File: config.mk
export PLATFORM = ihp-sg13g2
export DESIGN_NAME = ddr5_dimm_pwr_monitor
export DESIGN_NICKNAME = d
export VERILOG_FILES = /design/src/rtl/ddr5_mon_pkg.sv /design/src/rtl/ddr5_flt_debounce.sv /design/src/rtl/ddr5_dimm_pwr_monitor.sv
export SDC_FILE = /design/constraint.sdc
export NUM_CORES = 1
export LEC_CHECK = 0
export CELL_PAD_IN_SITES_DETAIL_PLACEMENT = 0
export CELL_PAD_IN_SITES_GLOBAL_PLACEMENT = 1
export CORE_MARGIN = 18
export CORE_UTILIZATION = 52
export CTS_BUF_LIST = sg13g2_buf_16
export DETAILED_ROUTE_END_ITERATION = 10
export DONT_BUFFER_PORTS = 1
export MAX_ROUTING_LAYER = Metal4
export PLACE_DENSITY_LB_ADDON = 0.1
export SLEW_MARGIN = 20
export SYNTH_ARGS = -nofsm -noshare
export SYNTH_HDL_FRONTEND = slang
export SYNTH_SLANG_ARGS = --single-unit
File: constraint.sdc
create_clock -name iClk -period 1.8 [get_ports iClk]
set_input_delay 0.09 -clock iClk [delete_from_list [all_inputs] [get_ports iClk]]
set_output_delay 0.09 -clock iClk [all_outputs]
set_load 0.005 [all_outputs]
File: src/rtl/ddr5_mon_pkg.sv
// Shared types and constants for the DDR5 DIMM power monitor.
// The state enum and the fault-code constants are also used when decoding
// the fault register on the BMC side, so keep the encodings stable.
package ddr5_mon_pkg;

    // Supervisor states, in the order a normal power-up walks through them.
    typedef enum logic [1:0] {
        ST_IDLE    = 2'b00,
        ST_WAIT_OK = 2'b01,
        ST_ALL_OK  = 2'b10,
        ST_FAULT   = 2'b11
    } mon_state_t;

    // Sticky fault codes reported on oFAULT_CODE.
    localparam logic [1:0] FAULT_NONE    = 2'b00;
    localparam logic [1:0] FAULT_TIMEOUT = 2'b01;
    localparam logic [1:0] FAULT_MEMFLT  = 2'b10;
    localparam logic [1:0] FAULT_PGLOST  = 2'b11;

endpackage

File: src/rtl/ddr5_flt_debounce.sv
// One-bit input filter. The filtered output takes the raw value only after
// DEBOUNCE_CYCLES consecutive samples disagree with it; any agreeing sample
// restarts the count. Output and counter both reset to 0.
module ddr5_flt_debounce #(
    parameter int DEBOUNCE_CYCLES = 4
) (
    input  logic clk,
    input  logic rst,
    input  logic raw,
    output logic filt
);

    localparam int CW = (DEBOUNCE_CYCLES < 2) ? 1 : $clog2(DEBOUNCE_CYCLES + 1);
    localparam logic [CW-1:0] CNT_LAST = CW'(DEBOUNCE_CYCLES - 1);

    logic [CW-1:0] cnt;

    // Count consecutive disagreeing samples and flip once the run is long enough.
    always_ff @(posedge clk or posedge rst) begin
        if (rst) begin
            cnt  <= '0;
            filt <= 1'b0;
        end else if (raw == filt) begin
            cnt <= '0;
        end else if (cnt == CNT_LAST) begin
            filt <= raw;
            cnt  <= '0;
        end else begin
            cnt <= cnt + 1'b1;
        end
    end

endmodule

File: src/rtl/ddr5_dimm_pwr_monitor.sv
// Per-memory-controller power supervisor. Filters each MC's DRAM power-OK
// and memory-fault inputs, checks that all populated MCs come up within
// TIMEOUT_CYCLES of PS power-OK, and reports an aggregated power-good plus
// a sticky fault code and the MCs implicated.
// Build option: define DDR5_DIMM_FLT_DEBOUNCE_EN to instantiate the input
// debounce filters; without it the raw inputs feed the supervisor directly.
module ddr5_dimm_pwr_monitor
    import ddr5_mon_pkg::*;
#(
    parameter int MC_SIZE         = 4,
    parameter int DEBOUNCE_CYCLES = 4,
    parameter int TIMEOUT_CYCLES  = 2000
) (
    input  logic               iClk,
    input  logic               iRst,
    input  logic               iPWRGD_PS_PWROK,
    input  logic [MC_SIZE-1:0] iMC_EN,
    input  logic [MC_SIZE-1:0] iPWRGD_DRAMPWRGD_OK,
    input  logic [MC_SIZE-1:0] iDIMM_MEM_FLT,
    input  logic               iFAULT_CLR,
    output logic               oMEM_PWRGD_ALL,
    output logic               oMEM_FAULT,
    output logic [1:0]         oFAULT_CODE,
    output logic [MC_SIZE-1:0] oFAULT_MC
);

    localparam int TW = $clog2(TIMEOUT_CYCLES + 1);
    localparam logic [TW-1:0] TIMER_LAST = TW'(TIMEOUT_CYCLES - 1);
    localparam logic [TW-1:0] TIMER_MAX  = '1;

    mon_state_t         state;
    logic [TW-1:0]      timer;
    logic [MC_SIZE-1:0] ok_f;
    logic [MC_SIZE-1:0] flt_f;
    logic [MC_SIZE-1:0] ok_e;
    logic [MC_SIZE-1:0] flt_e;
    logic               all_ok;
    logic               any_flt;
    logic               pwrgd_q;
    logic               fault_q;
    logic [1:0]         code_q;
    logic [MC_SIZE-1:0] mc_q;

`ifdef DDR5_DIMM_FLT_DEBOUNCE_EN
    for (genvar g = 0; g < MC_SIZE; g++) begin : g_filt
        ddr5_flt_debounce #(
            .DEBOUNCE_CYCLES(DEBOUNCE_CYCLES)
        ) u_ok_filt (
            .clk  (iClk),
            .rst  (iRst),
            .raw  (iPWRGD_DRAMPWRGD_OK[g]),
            .filt (ok_f[g])
        );
        ddr5_flt_debounce #(
            .DEBOUNCE_CYCLES(DEBOUNCE_CYCLES)
        ) u_flt_filt (
            .clk  (iClk),
            .rst  (iRst),
            .raw  (iDIMM_MEM_FLT[g]),
            .filt (flt_f[g])
        );
    end
`else
    // Without filtering the debounce length has no meaning.
    localparam int unused_debounce_cycles = DEBOUNCE_CYCLES;
    assign ok_f  = iPWRGD_DRAMPWRGD_OK;
    assign flt_f = iDIMM_MEM_FLT;
`endif

    // Unpopulated MCs count as powered and can never fault.
    always_comb begin
        ok_e    = ~iMC_EN | ok_f;
        flt_e   = iMC_EN & flt_f;
        all_ok  = &ok_e;
        any_flt = |flt_e;
    end

    // Supervisor FSM; outputs are registered alongside the state so they
    // change on the same edge as the state they describe.
    always_ff @(posedge iClk or posedge iRst) begin
        if (iRst) begin
            state   <= ST_IDLE;
            timer   <= '0;
            pwrgd_q <= 1'b0;
            fault_q <= 1'b0;
            code_q  <= FAULT_NONE;
            mc_q    <= '0;
        end else begin
            case (state)
                ST_IDLE: begin
                    if (iPWRGD_PS_PWROK) begin
                        state <= ST_WAIT_OK;
                        timer <= '0;
                    end
                end
                ST_WAIT_OK: begin
                    if (timer != TIMER_MAX) begin
                        timer <= timer + 1'b1;
                    end
                    // PS dropping is a normal power-down and wins over everything.
                    if (!iPWRGD_PS_PWROK) begin
                        state <= ST_IDLE;
                    end else if (all_ok) begin
                        state   <= ST_ALL_OK;
                        pwrgd_q <= 1'b1;
                    end else if (any_flt) begin
                        state   <= ST_FAULT;
                        fault_q <= 1'b1;
                        code_q  <= FAULT_MEMFLT;
                        mc_q    <= flt_e;
                    end else if (timer == TIMER_LAST) begin
                        state   <= ST_FAULT;
                        fault_q <= 1'b1;
                        code_q  <= FAULT_TIMEOUT;
                        mc_q    <= iMC_EN & ~ok_f;
                    end
                end
                ST_ALL_OK: begin
                    if (!iPWRGD_PS_PWROK) begin
                        state   <= ST_IDLE;
                        pwrgd_q <= 1'b0;
                    end else if (any_flt) begin
                        state   <= ST_FAULT;
                        pwrgd_q <= 1'b0;
                        fault_q <= 1'b1;
                        code_q  <= FAULT_MEMFLT;
                        mc_q    <= flt_e;
                    end else if (!all_ok) begin
                        state   <= ST_FAULT;
                        pwrgd_q <= 1'b0;
                        fault_q <= 1'b1;
                        code_q  <= FAULT_PGLOST;
                        mc_q    <= ~ok_e;
                    end
                end
                ST_FAULT: begin
                    // Clearing is only honoured once the supply is down.
                    if (iFAULT_CLR && !iPWRGD_PS_PWROK) begin
                        state   <= ST_IDLE;
                        fault_q <= 1'b0;
                        code_q  <= FAULT_NONE;
                        mc_q    <= '0;
                    end
                end
                default: begin
                    state <= ST_IDLE;
                end
            endcase
        end
    end

    assign oMEM_PWRGD_ALL = pwrgd_q;
    assign oMEM_FAULT     = fault_q;
    assign oFAULT_CODE    = code_q;
    assign oFAULT_MC      = mc_q;

endmodule

=== Word level (Yosys, flattened, before mapping) ===
Cells that the tools add are included.

* $add $sub $neg: 1
* Equality and inequality tests: 16
* Reductions and logical operators: 12
* Bitwise operators: 6
* Mux-type cells: 44

{| class="wikitable"
|+ Operators with widths
! cell !! count
|-
| 4-bit 2-to-1 mux || 8
|-
| 2-bit 2-to-1 mux || 15
|-
| 11-bit 2-to-1 mux || 2
|-
| 11-bit one-hot mux with 2 select lines || 1
|-
| 2-bit != test (second input constant) || 7
|-
| 1-bit 2-to-1 mux || 13
|-
| 4-bit inverter || 3
|-
| 4-bit one-hot mux with 3 select lines || 1
|-
| 4-bit AND reduction || 3
|-
| 11-bit by 1-bit adder with 11-bit output (second input constant) || 1
|-
| 11-bit == test (second input constant) || 1
|-
| 11-bit != test (second input constant) || 1
|-
| 4-bit bitwise AND || 2
|-
| 2-bit one-hot mux with 4 select lines || 1
|-
| 7-bit AND reduction || 1
|-
| 3-bit != test (second input constant) || 2
|-
| 2-bit one-hot mux with 3 select lines || 1
|-
| 5-bit != test (second input constant) || 1
|-
| 2-bit == test (second input constant) || 2
|-
| 4-bit != test (second input constant) || 1
|-
| 4-bit OR || 1
|-
| 2-bit nonzero test || 2
|-
| 4-bit OR reduction || 1
|-
| 1-bit one-hot mux with 3 select lines || 1
|-
| other kinds (7) || 7
|}

* Output and inout bits: 8
* Input bits: 16
* Logic and storage cells: 85
* Register bits: 21

=== Logic depth before layout (Yosys ltp) ===
Gate-level depths: netlist of the first run.

* Depth in word-level cells: 7
* Depth in mapped cells: 6
* Mapped depth without buffers: 5

=== Worst setup path before layout of the first run ===
No wires, ideal clock.

* Path type: reg-to-reg
* Start point: register timer[0]
* End point: register mc_q[0] (netlist: oFAULT_MC[0])
* Library setup time: 0.122 ns
* Data arrival time: 1.011 ns
* Slack: 0.667 ns
* Cell stages (with the launch flop): 6
* Clock period less this slack: 1.133 ns
* Buffers on the path: 0
* Data required time: 1.678 ns
* Cell sequence: dfrbpq_1 nand4_1 nor4_2 nor3_2 nor2_2 mux2_1

* Word-level cells in the longest chain between the ends: 3

{| class="wikitable"
|+ RTL lines
! what !! line !! source
|-
| start, declared || ddr5_dimm_pwr_monitor.sv:32 || <nowiki>logic [TW-1:0] timer;</nowiki>
|-
| start signal, assigned || ddr5_dimm_pwr_monitor.sv:98 || <nowiki>timer <= timer + 1'b1;</nowiki>
|-
| 11-bit == test || ddr5_dimm_pwr_monitor.sv:111 || <nowiki>end else if (timer == TIMER_LAST) begin</nowiki>
|-
| 3-bit != test (no source line) || -- ||
|-
| 7-bit AND reduction (no source line) || -- ||
|-
| end signal, assigned || ddr5_dimm_pwr_monitor.sv:110 || <nowiki>mc_q <= flt_e;</nowiki>
|-
| end signal, assigned || ddr5_dimm_pwr_monitor.sv:115 || <nowiki>mc_q <= iMC_EN & ~ok_f;</nowiki>
|-
| end signal, assigned || ddr5_dimm_pwr_monitor.sv:127 || <nowiki>mc_q <= flt_e;</nowiki>
|-
| end, declared || ddr5_dimm_pwr_monitor.sv:42 || <nowiki>logic [MC_SIZE-1:0] mc_q;</nowiki>
|}

Every way passes these cells.
A chain may end at the register's enable or synchronous reset.

=== Worst setup path after layout of the first run ===
* Start point: register state[1]
* End point: register mc_q[2] (netlist: oFAULT_MC[2])

* Word-level cells in the longest chain between the ends: 3
* Elaborated cells on any way between the ends: 12
* Classes of those cells: eq/ne: 9; mux: 1; reduce/logical: 2

{| class="wikitable"
|+ RTL lines
! what !! line !! source
|-
| start, declared || ddr5_dimm_pwr_monitor.sv:31 || <nowiki>mon_state_t state;</nowiki>
|-
| start signal, assigned || ddr5_dimm_pwr_monitor.sv:82 || <nowiki>state <= ST_IDLE;</nowiki>
|-
| start signal, assigned || ddr5_dimm_pwr_monitor.sv:92 || <nowiki>state <= ST_WAIT_OK;</nowiki>
|-
| start signal, assigned || ddr5_dimm_pwr_monitor.sv:102 || <nowiki>state <= ST_IDLE;</nowiki>
|-
| 2-bit by 1-bit == test with 1-bit output / 2-bit == test (equally long branches) || ddr5_dimm_pwr_monitor.sv:89 || <nowiki>case (state)</nowiki>
|-
| 3-bit != test (no source line), or another cell as far along || -- ||
|-
| 7-bit AND reduction (no source line) || -- ||
|}

Parallel ways exist; a longest one is shown, timed or not.

==> summary.md, run 1 <==
| Metric | Value |
|---|---|
| FF-to-FF End | `oFAULT_MC[2]` |
| Number of global-route vias before repair | `1,127` |
| Die area | `0.01047 mm^2` |
| Net Count, Synth | `165` |
| Global router's overall resource usage | `8.219%` |
| Final-report hold violation count | `0` |
| Psw | `0.3293 mW` |
| # hold bufs at CTS | `0` |
| Synth warnings | `1` |
| Setup Crit Path Kind | `reg -> reg` |
| First-pass GRT wire length | `6.739 mm` |
| DP Area | `0.002286 mm^2` |
| Share of cells above drive strength 1 | `7.547%` |
| Netlist cell types | `31` |
| Worst Setup End Kind | `flip-flop` |
| Worst slew pin tran | `0.2735 ns` |
| Worst VDD drop | `5310 uV` |
| Post-synthesis mux area share | `3.172%` |
| Post-synth top cells | `dfrbpq_1 (21), o21ai_1 (18), inv_1 (12), nand2_1 (11)` |
| Die H | `102.3 um` |
| FP Rows | `17` |
| Post-CTS Setup Inserts | `0` |
| Simple-gate share of the synthesized area | `28.79%` |
| Post-synthesis xor/xnor area fraction | `0%` |
| Synthesized area per cell | `15.36 um^2` |
| Synthesized area | `0.002288 mm^2` |
| Worst relative slew slack | `89.09%` |
| Critical path arrival | `1.31 ns` |
| Grt total ovfl | `0` |
| Final setup viols | `0` |
| Final Slew Violations | `0` |
| Worst reg-to-reg path cell count | `6` |
| Worst hold path class | `in -> reg` |
| TAP cells | `0` |
| Worst skew pair latency | `0.13 ns` |
| Cells after Synth | `149` |
| Clock share of power | `35.0%` |
| Post-synthesis compound-gate area fraction | `18.23%` |
| Status | `finished, final reports clean` |
| Post-CTS sizing | `0` |
| Sequential share of the synthesized area | `44.97%` |
| Reg clk slew, reported paths | `0.02 ns` |
| Reg2Reg Setup Slack | `0.50 ns` |
| Clock Tree Buf Depth | `2` |
| CTS tree | `done` |
| Core box area | `0.004226 mm^2` |
| Worst reg2reg path startpoint | `state[1]` |
| Post-layout net count | `174` |
| Final worst-path setup slack | `0.5015 ns` |
| Routed vias/inst | `6.962` |
| Die W | `102.3 um` |
| Diodes inserted | `0` |
| Clock sink total | `21` |
| Final core occ | `59.85%` |
| Cells taking the most area after synthesis | `dfrbpq_1 (45%), o21ai_1 (7.1%), a21oi_1 (4.0%)` |
| # port buffers | `0` |
| Dpl hpwl | `3.198 mm` |
| Post-synth top area share | `44.97%` |
| Seq cells post-synth | `21` |
| Design Area, Final | `0.002529 mm^2` |
| Initial drt markers | `79` |
| Clock root cell | `buf_16` |
| Combinational share of power | `12.1%` |
| Leak | `120.2 nW` |
| Largest net degree at the start of global routing | `10` |
| I/O pin count | `24` |
| Antenna violations before repair | `0` |
| H-tree Lvls | `2` |
| Area Growth Syn to Fin | `10.55%` |
| Critical Path RT | `1.81 ns` |
| Global placement routability congestion | `0.6994` |
| DRT Pass-1 Iters | `6` |
| Clock Skew | `0.002456 ns` |
| Internal Power | `1.290 mW` |
| Fin crit share | `72.14%` |
| CP max FO | `8` |
| Crit start category | `flip-flop` |
| Worst setup path endpoint | `oFAULT_MC[2]` |
| Seq pwr share | `52.9%` |
| MaxCap Viol Count | `0` |
| Routed wire length per instance | `25.39 um` |
| RSZ-0062 raised after global routing | `no` |
| Worst slack, placed | `0.5026 ns` |
| Detailed Route WL | `4.037 mm` |
| Pwr/cell area | `640.2 mW/mm^2` |
| Synth area leader | `dfrbpq_1` |
| CTS buffer count | `5` |
| Critical Path Start | `state[1]` |
| Most used flip-flop cell after synthesis | `dfrbpq_1` |
| Initial core utilization | `54.14%` |
| Switching fraction of total power | `20.33%` |
| Post-route antenna net violation count | `0` |
| Residual DRC | `0` |
| Fmax | `0.7701 GHz` |
| Max-fanout violation count | `0` |
| Largest family of logic cells by synthesized area | `simple AND/OR/NAND/NOR gates` |
| Via count | `1,107` |
| TNS Setup | `0 ns` |
| Top-count cell post-synth | `dfrbpq_1` |
| Design Power | `1.619 mW` |
| Min Tclk post-route | `1.299 ns` |
-- flip-flops by register name (all words and copies together) (netlist names) --
register / cells
oFAULT_MC: 4
oFAULT_CODE: 2
timer: 11
state: 2
oMEM_PWRGD_ALL: 1
oMEM_FAULT: 1
-- cells by family after synthesis --
kind of cell | Yosys count
buffers and inverters | 16
DFF | 21
muxes | 4
AOI/OAI and AO/OA | 41
and+or+nand+nor | 67
-- worst min-delay path by stage --
stage	from	to	slack (ns)	cells after the start
after global routing	iPWRGD_PS_PWROK	state[1]	0.07	2
final	iPWRGD_PS_PWROK	state[1]	0.06	2
after CTS	iPWRGD_PS_PWROK	state[1]	0.06	2
after detailed placement	iPWRGD_PS_PWROK	state[1]	0.20	2
after global placement	iPWRGD_PS_PWROK	state[1]	0.20	2
after floorplan	oFAULT_CODE[0]	oFAULT_CODE[0]	0.25	0
-- layout by cell type (no fill, tap or decap), types with 5 or more instances in the layout --
master / count
buf_16: 5
and3_1: 5
a21oi_1: 10
nor3_1: 6
o21ai_1: 18
nand2b_1: 5
nand3_1: 8
nand2_1: 11
a21o_1: 6
buf_1: 6
dfrbpq_1: 21
inv_1: 15
nor2_1: 10
-- metrics by stage --
stage / std cells / hold slack (ns)
after detailed placement: 151 / 0.2017
after global placement: 151 / 0.1997
after CTS: 159 / 0.05502
after floorplan: 149 / 0.2518
final: 159 / 0.05685
after global routing: 159 / 0.06727
-- routing by layer --
| metal | GRT usage (%) | share of wire [%] | vias up | routed length [um] |
|---|---|---|---|---|
| Metal3 | 8.325 | 42 | 23 | 1700 |
| Metal1 | - | - | 566 | - |
| Metal4 | 0 | 2.3 | 0 | 92 |
| Metal5 | - | 0 | - | 0 |
| Metal2 | 16.29 | 56 | 518 | 2244 |
-- cell type report --
type / instances / area [um^2]
Clock buffer: 5 / 226.8
Clock inverter: 3 / 16.33
Fill cell: 223 / 1696
Inverter: 12 / 65.32
Multi-Input combinational cell: 112 / 1149
Sequential cell: 21 / 1029
Timing Repair Buffer: 6 / 43.55
-- power groups by stage --
stage / logic (mW) / clock network [mW] / registers (mW)
5_1_grt: 0.219 / 0.598 / 0.871
3_5_place_dp: 0.195 / 0 / 0.867
6_report: 0.195 / 0.567 / 0.856
2_1_floorplan: 0.173 / 0 / 0.833
3_3_place_gp: 0.190 / 0 / 0.860
4_1_cts: 0.196 / 0.572 / 0.861
-- critical path, stage by stage, from the launching register on --
cell and delay, ns:
dfrbpq_1 0.21, buf_1 0.17, nand2_1 0.19, inv_1 0.12, a221oi_1 0.15, nor2_2 0.15, mux2_1 0.19
No activity file was read; power rests on OpenSTA's default activity.
==> run 2, diff against run 1 <==
--- a/config.mk
+++ b/config.mk
@@ -8,7 +8,7 @@
 export CELL_PAD_IN_SITES_DETAIL_PLACEMENT = 0
 export CELL_PAD_IN_SITES_GLOBAL_PLACEMENT = 1
 export CORE_MARGIN = 18
-export CORE_UTILIZATION = 52
+export CORE_UTILIZATION = 44
 export CTS_BUF_LIST = sg13g2_buf_16
 export DETAILED_ROUTE_END_ITERATION = 10
 export DONT_BUFFER_PORTS = 1
==> constraint.sdc (replaced) <==
create_clock -name iClk -period 1.15 [get_ports iClk]
set_input_delay 0.0575 -clock iClk [delete_from_list [all_inputs] [get_ports iClk]]
set_output_delay 0.0575 -clock iClk [all_outputs]
set_load 0.005 [all_outputs]
==> summary.md, run 2 (same netlist as run 1, synthesis figures left out) <==
| Metric | Value |
|---|---|
| Global placement routability congestion | `0.5936 (-15%)` |
| Post-route antenna net violation count | `0 (unchanged)` |
| Number of global-route vias before repair | `1,169 (+3.7%)` |
| Initial core utilization | `47.02% (-7.1 points)` |
| Clock Skew | `0.001848 ns (-0.0006074 ns)` |
| TAP cells | `0 (unchanged)` |
| Critical path arrival | `1.11 ns (-0.20 ns)` |
| Fill cells | `274 (+23%)` |
| Share of cells above drive strength 1 | `9.143% (+1.6 points)` |
| Register area | `0.001031 mm^2 (+0.18%)` |
| Hold Path Depth | `2 (unchanged)` |
| Fin crit share | `95.47% (+23 points)` |
| Antenna violations before repair | `0 (unchanged)` |
| Area Growth Syn to Fin | `15.94%` |
| Hold Path Sink | `state[1]` |
| Worst reg-to-reg path cell count | `6 (unchanged)` |
| Worst-path cell chain | `nand4_1 -> buf_1 -> nor4_2 -> nor3_2 -> nor2_2 -> mux2_1` |
| RSZ-0062 raised after global routing | `yes` |
| DP Cell Count | `164 (+8.6%)` |
| Post-layout net count | `190 (+9.2%)` |
| Worst relative slew slack | `90.65% (+1.6 points)` |
| DRT Pass-1 Iters | `4 (-2)` |
| Final-report hold violation count | `0 (unchanged)` |
| Core box area | `0.004866 mm^2 (+15%)` |
| Reg2Reg Setup Slack | `0.05 ns (-0.45 ns)` |
| Commonest non-fill, non-tap cell in the layout | `dfrbpq_1` |
| Routed vias/inst | `6.320 (-9.2%)` |
| MaxCap Viol Count | `0 (unchanged)` |
| Routed wire length per instance | `23.76 um (-6.4%)` |
| Worst hold path class | `in -> reg` |
| FP Rows | `18 (+1)` |
| Pwr/cell area | `966.8 mW/mm^2 (+51%)` |
| Clock root cell | `buf_16` |
| Fmax | `0.9108 GHz (+18%)` |
| HP Start | `iPWRGD_PS_PWROK` |
| Clock sink total | `21 (unchanged)` |
| Dpl hpwl | `3.271 mm (+2.3%)` |
| Worst slack, placed | `0.02148 ns (-0.4811 ns)` |
| Crit start category | `flip-flop` |
| Multi-input gate area | `0.001149 mm^2 (unchanged)` |
| Min Tclk post-route | `1.098 ns (-0.2006 ns)` |
| # hold bufs at CTS | `0 (unchanged)` |
| Status | `finished, final reports clean` |
| Detailed Route WL | `4.158 mm (+3.0%)` |
| Reg clk slew, reported paths | `0.02 ns (about the same)` |
| FF-to-FF End | `oFAULT_MC[1]` |
| Die W | `108.1 um (+5.6%)` |
| Via count | `1,106 (-0.090%)` |
| CP max stage cell | `mux2_1` |
| Worst Setup End Kind | `flip-flop` |
| # port buffers | `0 (unchanged)` |
| Final setup viols | `0 (unchanged)` |
| Max FFs per register | `11 (unchanged)` |
| Residual DRC | `0 (unchanged)` |
| Reg with most FFs | `timer` |
| Final cell count without fillers | `175 (+10%)` |
| Worst skew pair latency | `0.13 ns (about the same)` |
| Clock Tree Buf Depth | `2 (unchanged)` |
| CP max FO | `4 (-4)` |
| I/O pin count | `24 (unchanged)` |
| CP max stage delay | `0.19 ns (-0.02 ns)` |
| Worst VDD drop | `9693 uV (+83%)` |
| CTS buffer count | `5 (unchanged)` |
| Max-fanout violation count | `0 (unchanged)` |
| Final Slew Violations | `0 (unchanged)` |
| Final worst-path setup slack | `0.05207 ns (-0.4494 ns)` |
| Initial drt markers | `35 (-56%)` |
| CTS tree | `done` |
| Global router's overall resource usage | `7.330% (-0.89 points)` |
| Grt total ovfl | `0 (unchanged)` |
| First-pass GRT wire length | `6.955 mm (+3.2%)` |
| Worst reg2reg path startpoint | `timer[0]` |
| Leak | `152.7 nW (+27%)` |
| H-tree Lvls | `2 (unchanged)` |
| Setup Crit Path Kind | `reg -> reg` |
| Largest net degree at the start of global routing | `10 (unchanged)` |
| Commonest non-fill, non-tap cells in the layout | `dfrbpq_1 (20), buf_1 (19), o21ai_1 (18)` |
| Diodes inserted | `0 (unchanged)` |
| Die H | `108.1 um (+5.6%)` |
| Critical Path RT | `1.16 ns (-0.65 ns)` |
| Worst slew pin tran | `0.2344 ns (-0.03908 ns)` |
| Die area | `0.01169 mm^2 (+12%)` |
-- run 2: changes by cell type in the layout (fill, tap and decap cells not counted) --
cell,previous run,this run
buf_2,0,3
dfrbpq_1,21,20
buf_1,6,19
dfrbpq_2,0,1
-- run 2: how the worst max path moves through the flow --
stage,from,end,slack (ns),cells after the start
6_report,timer[0],oFAULT_MC[1],0.05,6
5_1_grt,timer[0],oFAULT_CODE[0],-0.05,6
4_1_cts,state[1],oFAULT_MC[1],0.03,6
3_5_place_dp,timer[3],oFAULT_MC[1],0.02,5
3_3_place_gp,timer[8],oFAULT_MC[3],0.03,5
2_1_floorplan,timer[0],oFAULT_MC[0],0.02,5
-- run 2: worst max-delay path: cells and delay by family (launching register included) --
family / cells / cell delay, ns
multiplexers: 1 / 0.19
flip-flops: 1 / 0.18
AND/OR/NAND/NOR: 4 / 0.52
buffers and inverters: 1 / 0.10
-- run 2: through the flow --
step | total power [mW] | TNS, ns | utilization, % | instance area [um^2] | hold slack, ns
finish | 2.565 | 0 | 54.51 | 2653 | 0.03121
global route | 2.678 | -0.2373 | 54.51 | 2653 | 0.04041
CTS | 2.581 | 0 | 54.06 | 2631 | 0.02459
detailed placement | 1.688 | 0 | 48.92 | 2380 | 0.1712
global placement | 1.675 | 0 | 48.92 | 2380 | 0.1715
floorplan | 1.574 | 0 | - | 2288 | 0.2193
-- run 2: report_power, final --
group | internal (mW) | switching, mW | total, mW
Combinational | 0.173 | 0.200 | 0.373
Clock | 0.640 | 0.241 | 0.881
Sequential | 1.23 | 0.0796 | 1.31
Total | 2.04 | 0.520 | 2.56
-- run 2: area by class of cell --
cell class | instances | area share (%)
multi-input cells | 112 | 43.30
flip-flops and latches | 21 | 38.85
clock buffers | 5 | 8.550
repair buffers | 22 | 6.224
inverters | 12 | 2.462
clock inverters | 3 | 0.6156
-- run 2: repair_timing --
action / CTS / global route
resized for setup: 0 / 3
pin swaps: 1 / 6
hold endpoints to repair: 0 / 0
setup buffers: 1 / 2
setup endpoints to repair: 3 / 14
-- run 2: per-layer routing --
layer / wire length, um / vias to the layer above / global-route usage [%]
Metal1: - / 601 / -
Metal2: 2252 / 491 / 13.49
Metal3: 1838 / 14 / 8.204
Metal4: 67 / 0 / 0
Metal5: 0 / - / -
==> run 3, diff against run 2 <==
--- a/config.mk
+++ b/config.mk
@@ -9,7 +9,6 @@
 export CELL_PAD_IN_SITES_GLOBAL_PLACEMENT = 1
 export CORE_MARGIN = 18
 export CORE_UTILIZATION = 44
-export CTS_BUF_LIST = sg13g2_buf_16
 export DETAILED_ROUTE_END_ITERATION = 10
 export DONT_BUFFER_PORTS = 1
 export MAX_ROUTING_LAYER = Metal4
==> summary.md, run 3 (same netlist as run 1, synthesis figures left out) <==
| Metric | Value |
|---|---|
| Status | `finished, final reports clean` |
| Worst slew pin tran | `0.2409 ns (+0.006468 ns)` |
| Global placement routability congestion | `0.5936 (unchanged)` |
| Detailed Route WL | `4.324 mm (+4.0%)` |
| Worst VDD drop | `8340 uV (-14%)` |
| Final-report hold violation count | `0 (unchanged)` |
| Reg with most FFs | `timer` |
| Max FFs per register | `11 (unchanged)` |
| FF-to-FF End | `oFAULT_MC[1]` |
| Worst reg-to-reg path cell count | `6 (unchanged)` |
| Reg clk slew, reported paths | `0.05 ns (+0.03 ns)` |
| Die area | `0.01169 mm^2 (unchanged)` |
| Critical path arrival | `1.18 ns (+0.07 ns)` |
| Worst relative slew slack | `90.39% (-0.26 points)` |
| Max-fanout violation count | `0 (unchanged)` |
| # port buffers | `0 (unchanged)` |
| First-pass GRT wire length | `7.027 mm (+1.0%)` |
| CP max FO | `4 (unchanged)` |
| MaxCap Viol Count | `0 (unchanged)` |
| Final cell count without fillers | `180 (+2.9%)` |
| Initial core utilization | `47.02% (unchanged)` |
| Antenna violations before repair | `0 (unchanged)` |
| DP Area | `0.002380 mm^2 (unchanged)` |
| DP Cell Count | `164 (unchanged)` |
| Share of cells above drive strength 1 | `11.67% (+2.5 points)` |
| Final setup viols | `0 (unchanged)` |
| Fill cells | `288 (+5.1%)` |
| Global router's overall resource usage | `7.463% (+0.13 points)` |
| CTS tree | `done` |
| DRT Pass-1 Iters | `4 (unchanged)` |
| Worst hold path class | `in -> reg` |
| Reg2Reg Setup Slack | `0.05 ns (about the same)` |
| Area Growth Syn to Fin | `12.69%` |
| FP Rows | `18 (unchanged)` |
| Clock Tree Buf Depth | `2 (unchanged)` |
| RSZ-0062 raised after global routing | `yes` |
| Largest net degree at the start of global routing | `9 (-1)` |
| Design Area, Final | `0.002578 mm^2 (-2.8%)` |
| Clock sink total | `21 (unchanged)` |
| Fin crit share | `95.69% (+0.22 points)` |
| Routed wire length per instance | `24.02 um (+1.1%)` |
| Residual DRC | `0 (unchanged)` |
| Clock Skew | `0.004408 ns (+0.002560 ns)` |
| I/O pin count | `24 (unchanged)` |
| Setup Crit Path Kind | `reg -> reg` |
| Hold Path Sink | `state[1]` |
| Worst Setup End Kind | `flip-flop` |
| HP Start | `iPWRGD_PS_PWROK` |
| Commonest non-fill, non-tap cell in the layout | `buf_1` |
| Post-layout net count | `195 (+2.6%)` |
| Crit start category | `flip-flop` |
| Clock root cell | `buf_4` |
| Initial drt markers | `48 (+37%)` |
| Hold Path Depth | `2 (unchanged)` |
| CTS buffer count | `5 (unchanged)` |
| Worst-path cell chain | `nand2b_2 -> o21ai_1 -> a221oi_1 -> buf_2 -> nor2_2 -> mux2_1` |
| H-tree Lvls | `2 (unchanged)` |
| Via count | `1,136 (+2.7%)` |
| Worst skew pair latency | `0.19 ns (+0.06 ns)` |
| Pwr/cell area | `788.8 mW/mm^2 (-18%)` |
| Number of global-route vias before repair | `1,173 (+0.34%)` |
| Commonest non-fill, non-tap cells in the layout | `buf_1 (21), dfrbpq_1 (19), o21ai_1 (18)` |
| Diodes inserted | `0 (unchanged)` |
| CP max stage delay | `0.22 ns (+0.03 ns)` |
| Fmax | `0.9087 GHz (-0.23%)` |
| Dpl hpwl | `3.271 mm (unchanged)` |
| Post-route antenna net violation count | `0 (unchanged)` |
| Core box area | `0.004866 mm^2 (unchanged)` |
| Die H | `108.1 um (unchanged)` |
| Leak | `152.4 nW (-0.21%)` |
| Final Slew Violations | `0 (unchanged)` |
| Routed vias/inst | `6.311 (-0.14%)` |
| CP max stage cell | `dfrbpq_1` |
| Critical Path RT | `1.23 ns (+0.07 ns)` |
| TAP cells | `0 (unchanged)` |
| Die W | `108.1 um (unchanged)` |
| Worst reg2reg path startpoint | `state[1]` |
| Grt total ovfl | `0 (unchanged)` |
| Min Tclk post-route | `1.100 ns (+0.002525 ns)` |
==> run 3: cell count changes in the layout (fill, tap and decap cells not counted) <==
cell and change:
nor4_2 +1, buf_16 -5, buf_8 +1, dfrbpq_2 +1, nand2_2 +1, nor4_1 -1
buf_1 +2, nand2_1 -1, dfrbpq_1 -1, buf_2 +1, buf_4 +5, dlygate4sd3_1 +1
==> run 3: worst max-delay path by stage <==
| stage | cells past startpoint | to | start |
|---|---|---|---|
| 2_1_floorplan | 5 | oFAULT_MC[0] | timer[0] |
| 3_3_place_gp | 5 | oFAULT_MC[3] | timer[8] |
| 3_5_place_dp | 5 | oFAULT_MC[1] | timer[3] |
| 4_1_cts | 6 | timer[3] | timer[3] |
| 5_1_grt | 6 | oFAULT_MC[1] | state[1] |
| 6_report | 6 | oFAULT_MC[1] | state[1] |
==> run 3: report_power, final <==
| group | switching, mW | internal [mW] | total [mW] |
|---|---|---|---|
| clock network | 0.172 | 0.168 | 0.340 |
| registers | 0.0813 | 1.23 | 1.31 |
| logic | 0.201 | 0.185 | 0.386 |
| total | 0.454 | 1.58 | 2.03 |
==> run 3: worst max-delay path, delay by kind of cell (launching register included) <==
family / cells / cell delay [ns]
and+or+nand+nor: 2 / 0.25
DFF: 1 / 0.22
muxes: 1 / 0.19
buffers and inverters: 1 / 0.11
AOI/OAI and AO/OA: 2 / 0.21
==> run 3: timing repair <==
item                                    4_1_cts  5_1_grt
hold buffers                                  1        0
resized for setup                             0        8
endpoints found under the setup margin        1       15
setup buffers                                 0        7
pin swaps                                     1        7
hold endpoints to repair                      2        0
==> run 3: metrics by stage <==
step / power, mW / TNS (ns) / setup WS (ns) / util [%] / hold WS [ns]
detailed placement: 1.688 / 0 / 0.02148 / 48.92 / 0.1712
CTS: 2.029 / 0 / 0.006581 / 51.08 / 0.006046
finish: 2.034 / 0 / 0.04955 / 52.98 / 0.01182
floorplan: 1.574 / 0 / 0.01711 / - / 0.2193
global route: 2.140 / -0.1455 / -0.03387 / 52.98 / 0.009979
global placement: 1.675 / 0 / 0.03053 / 48.92 / 0.1715
==> run 3: area by class of cell <==
class                      count  area (um^2)  share of cell area, %
clock inverter                 3        16.33                 0.6334
sequential                    21         1032                  40.04
timing repair buffer          27        228.6                  8.867
clock buffer                   5        72.58                  2.815
inverter                      12        65.32                  2.533
multi-input combinational    112         1163                  45.11
==> run 3: per-layer routing <==
| metal | track usage (%) | vias to the layer above | routed length [um] |
|---|---|---|---|
| Metal5 | - | - | 0 |
| Metal4 | 0 | 0 | 140 |
| Metal3 | 8.473 | 28 | 1875 |
| Metal2 | 13.57 | 498 | 2308 |
| Metal1 | - | 610 | - |
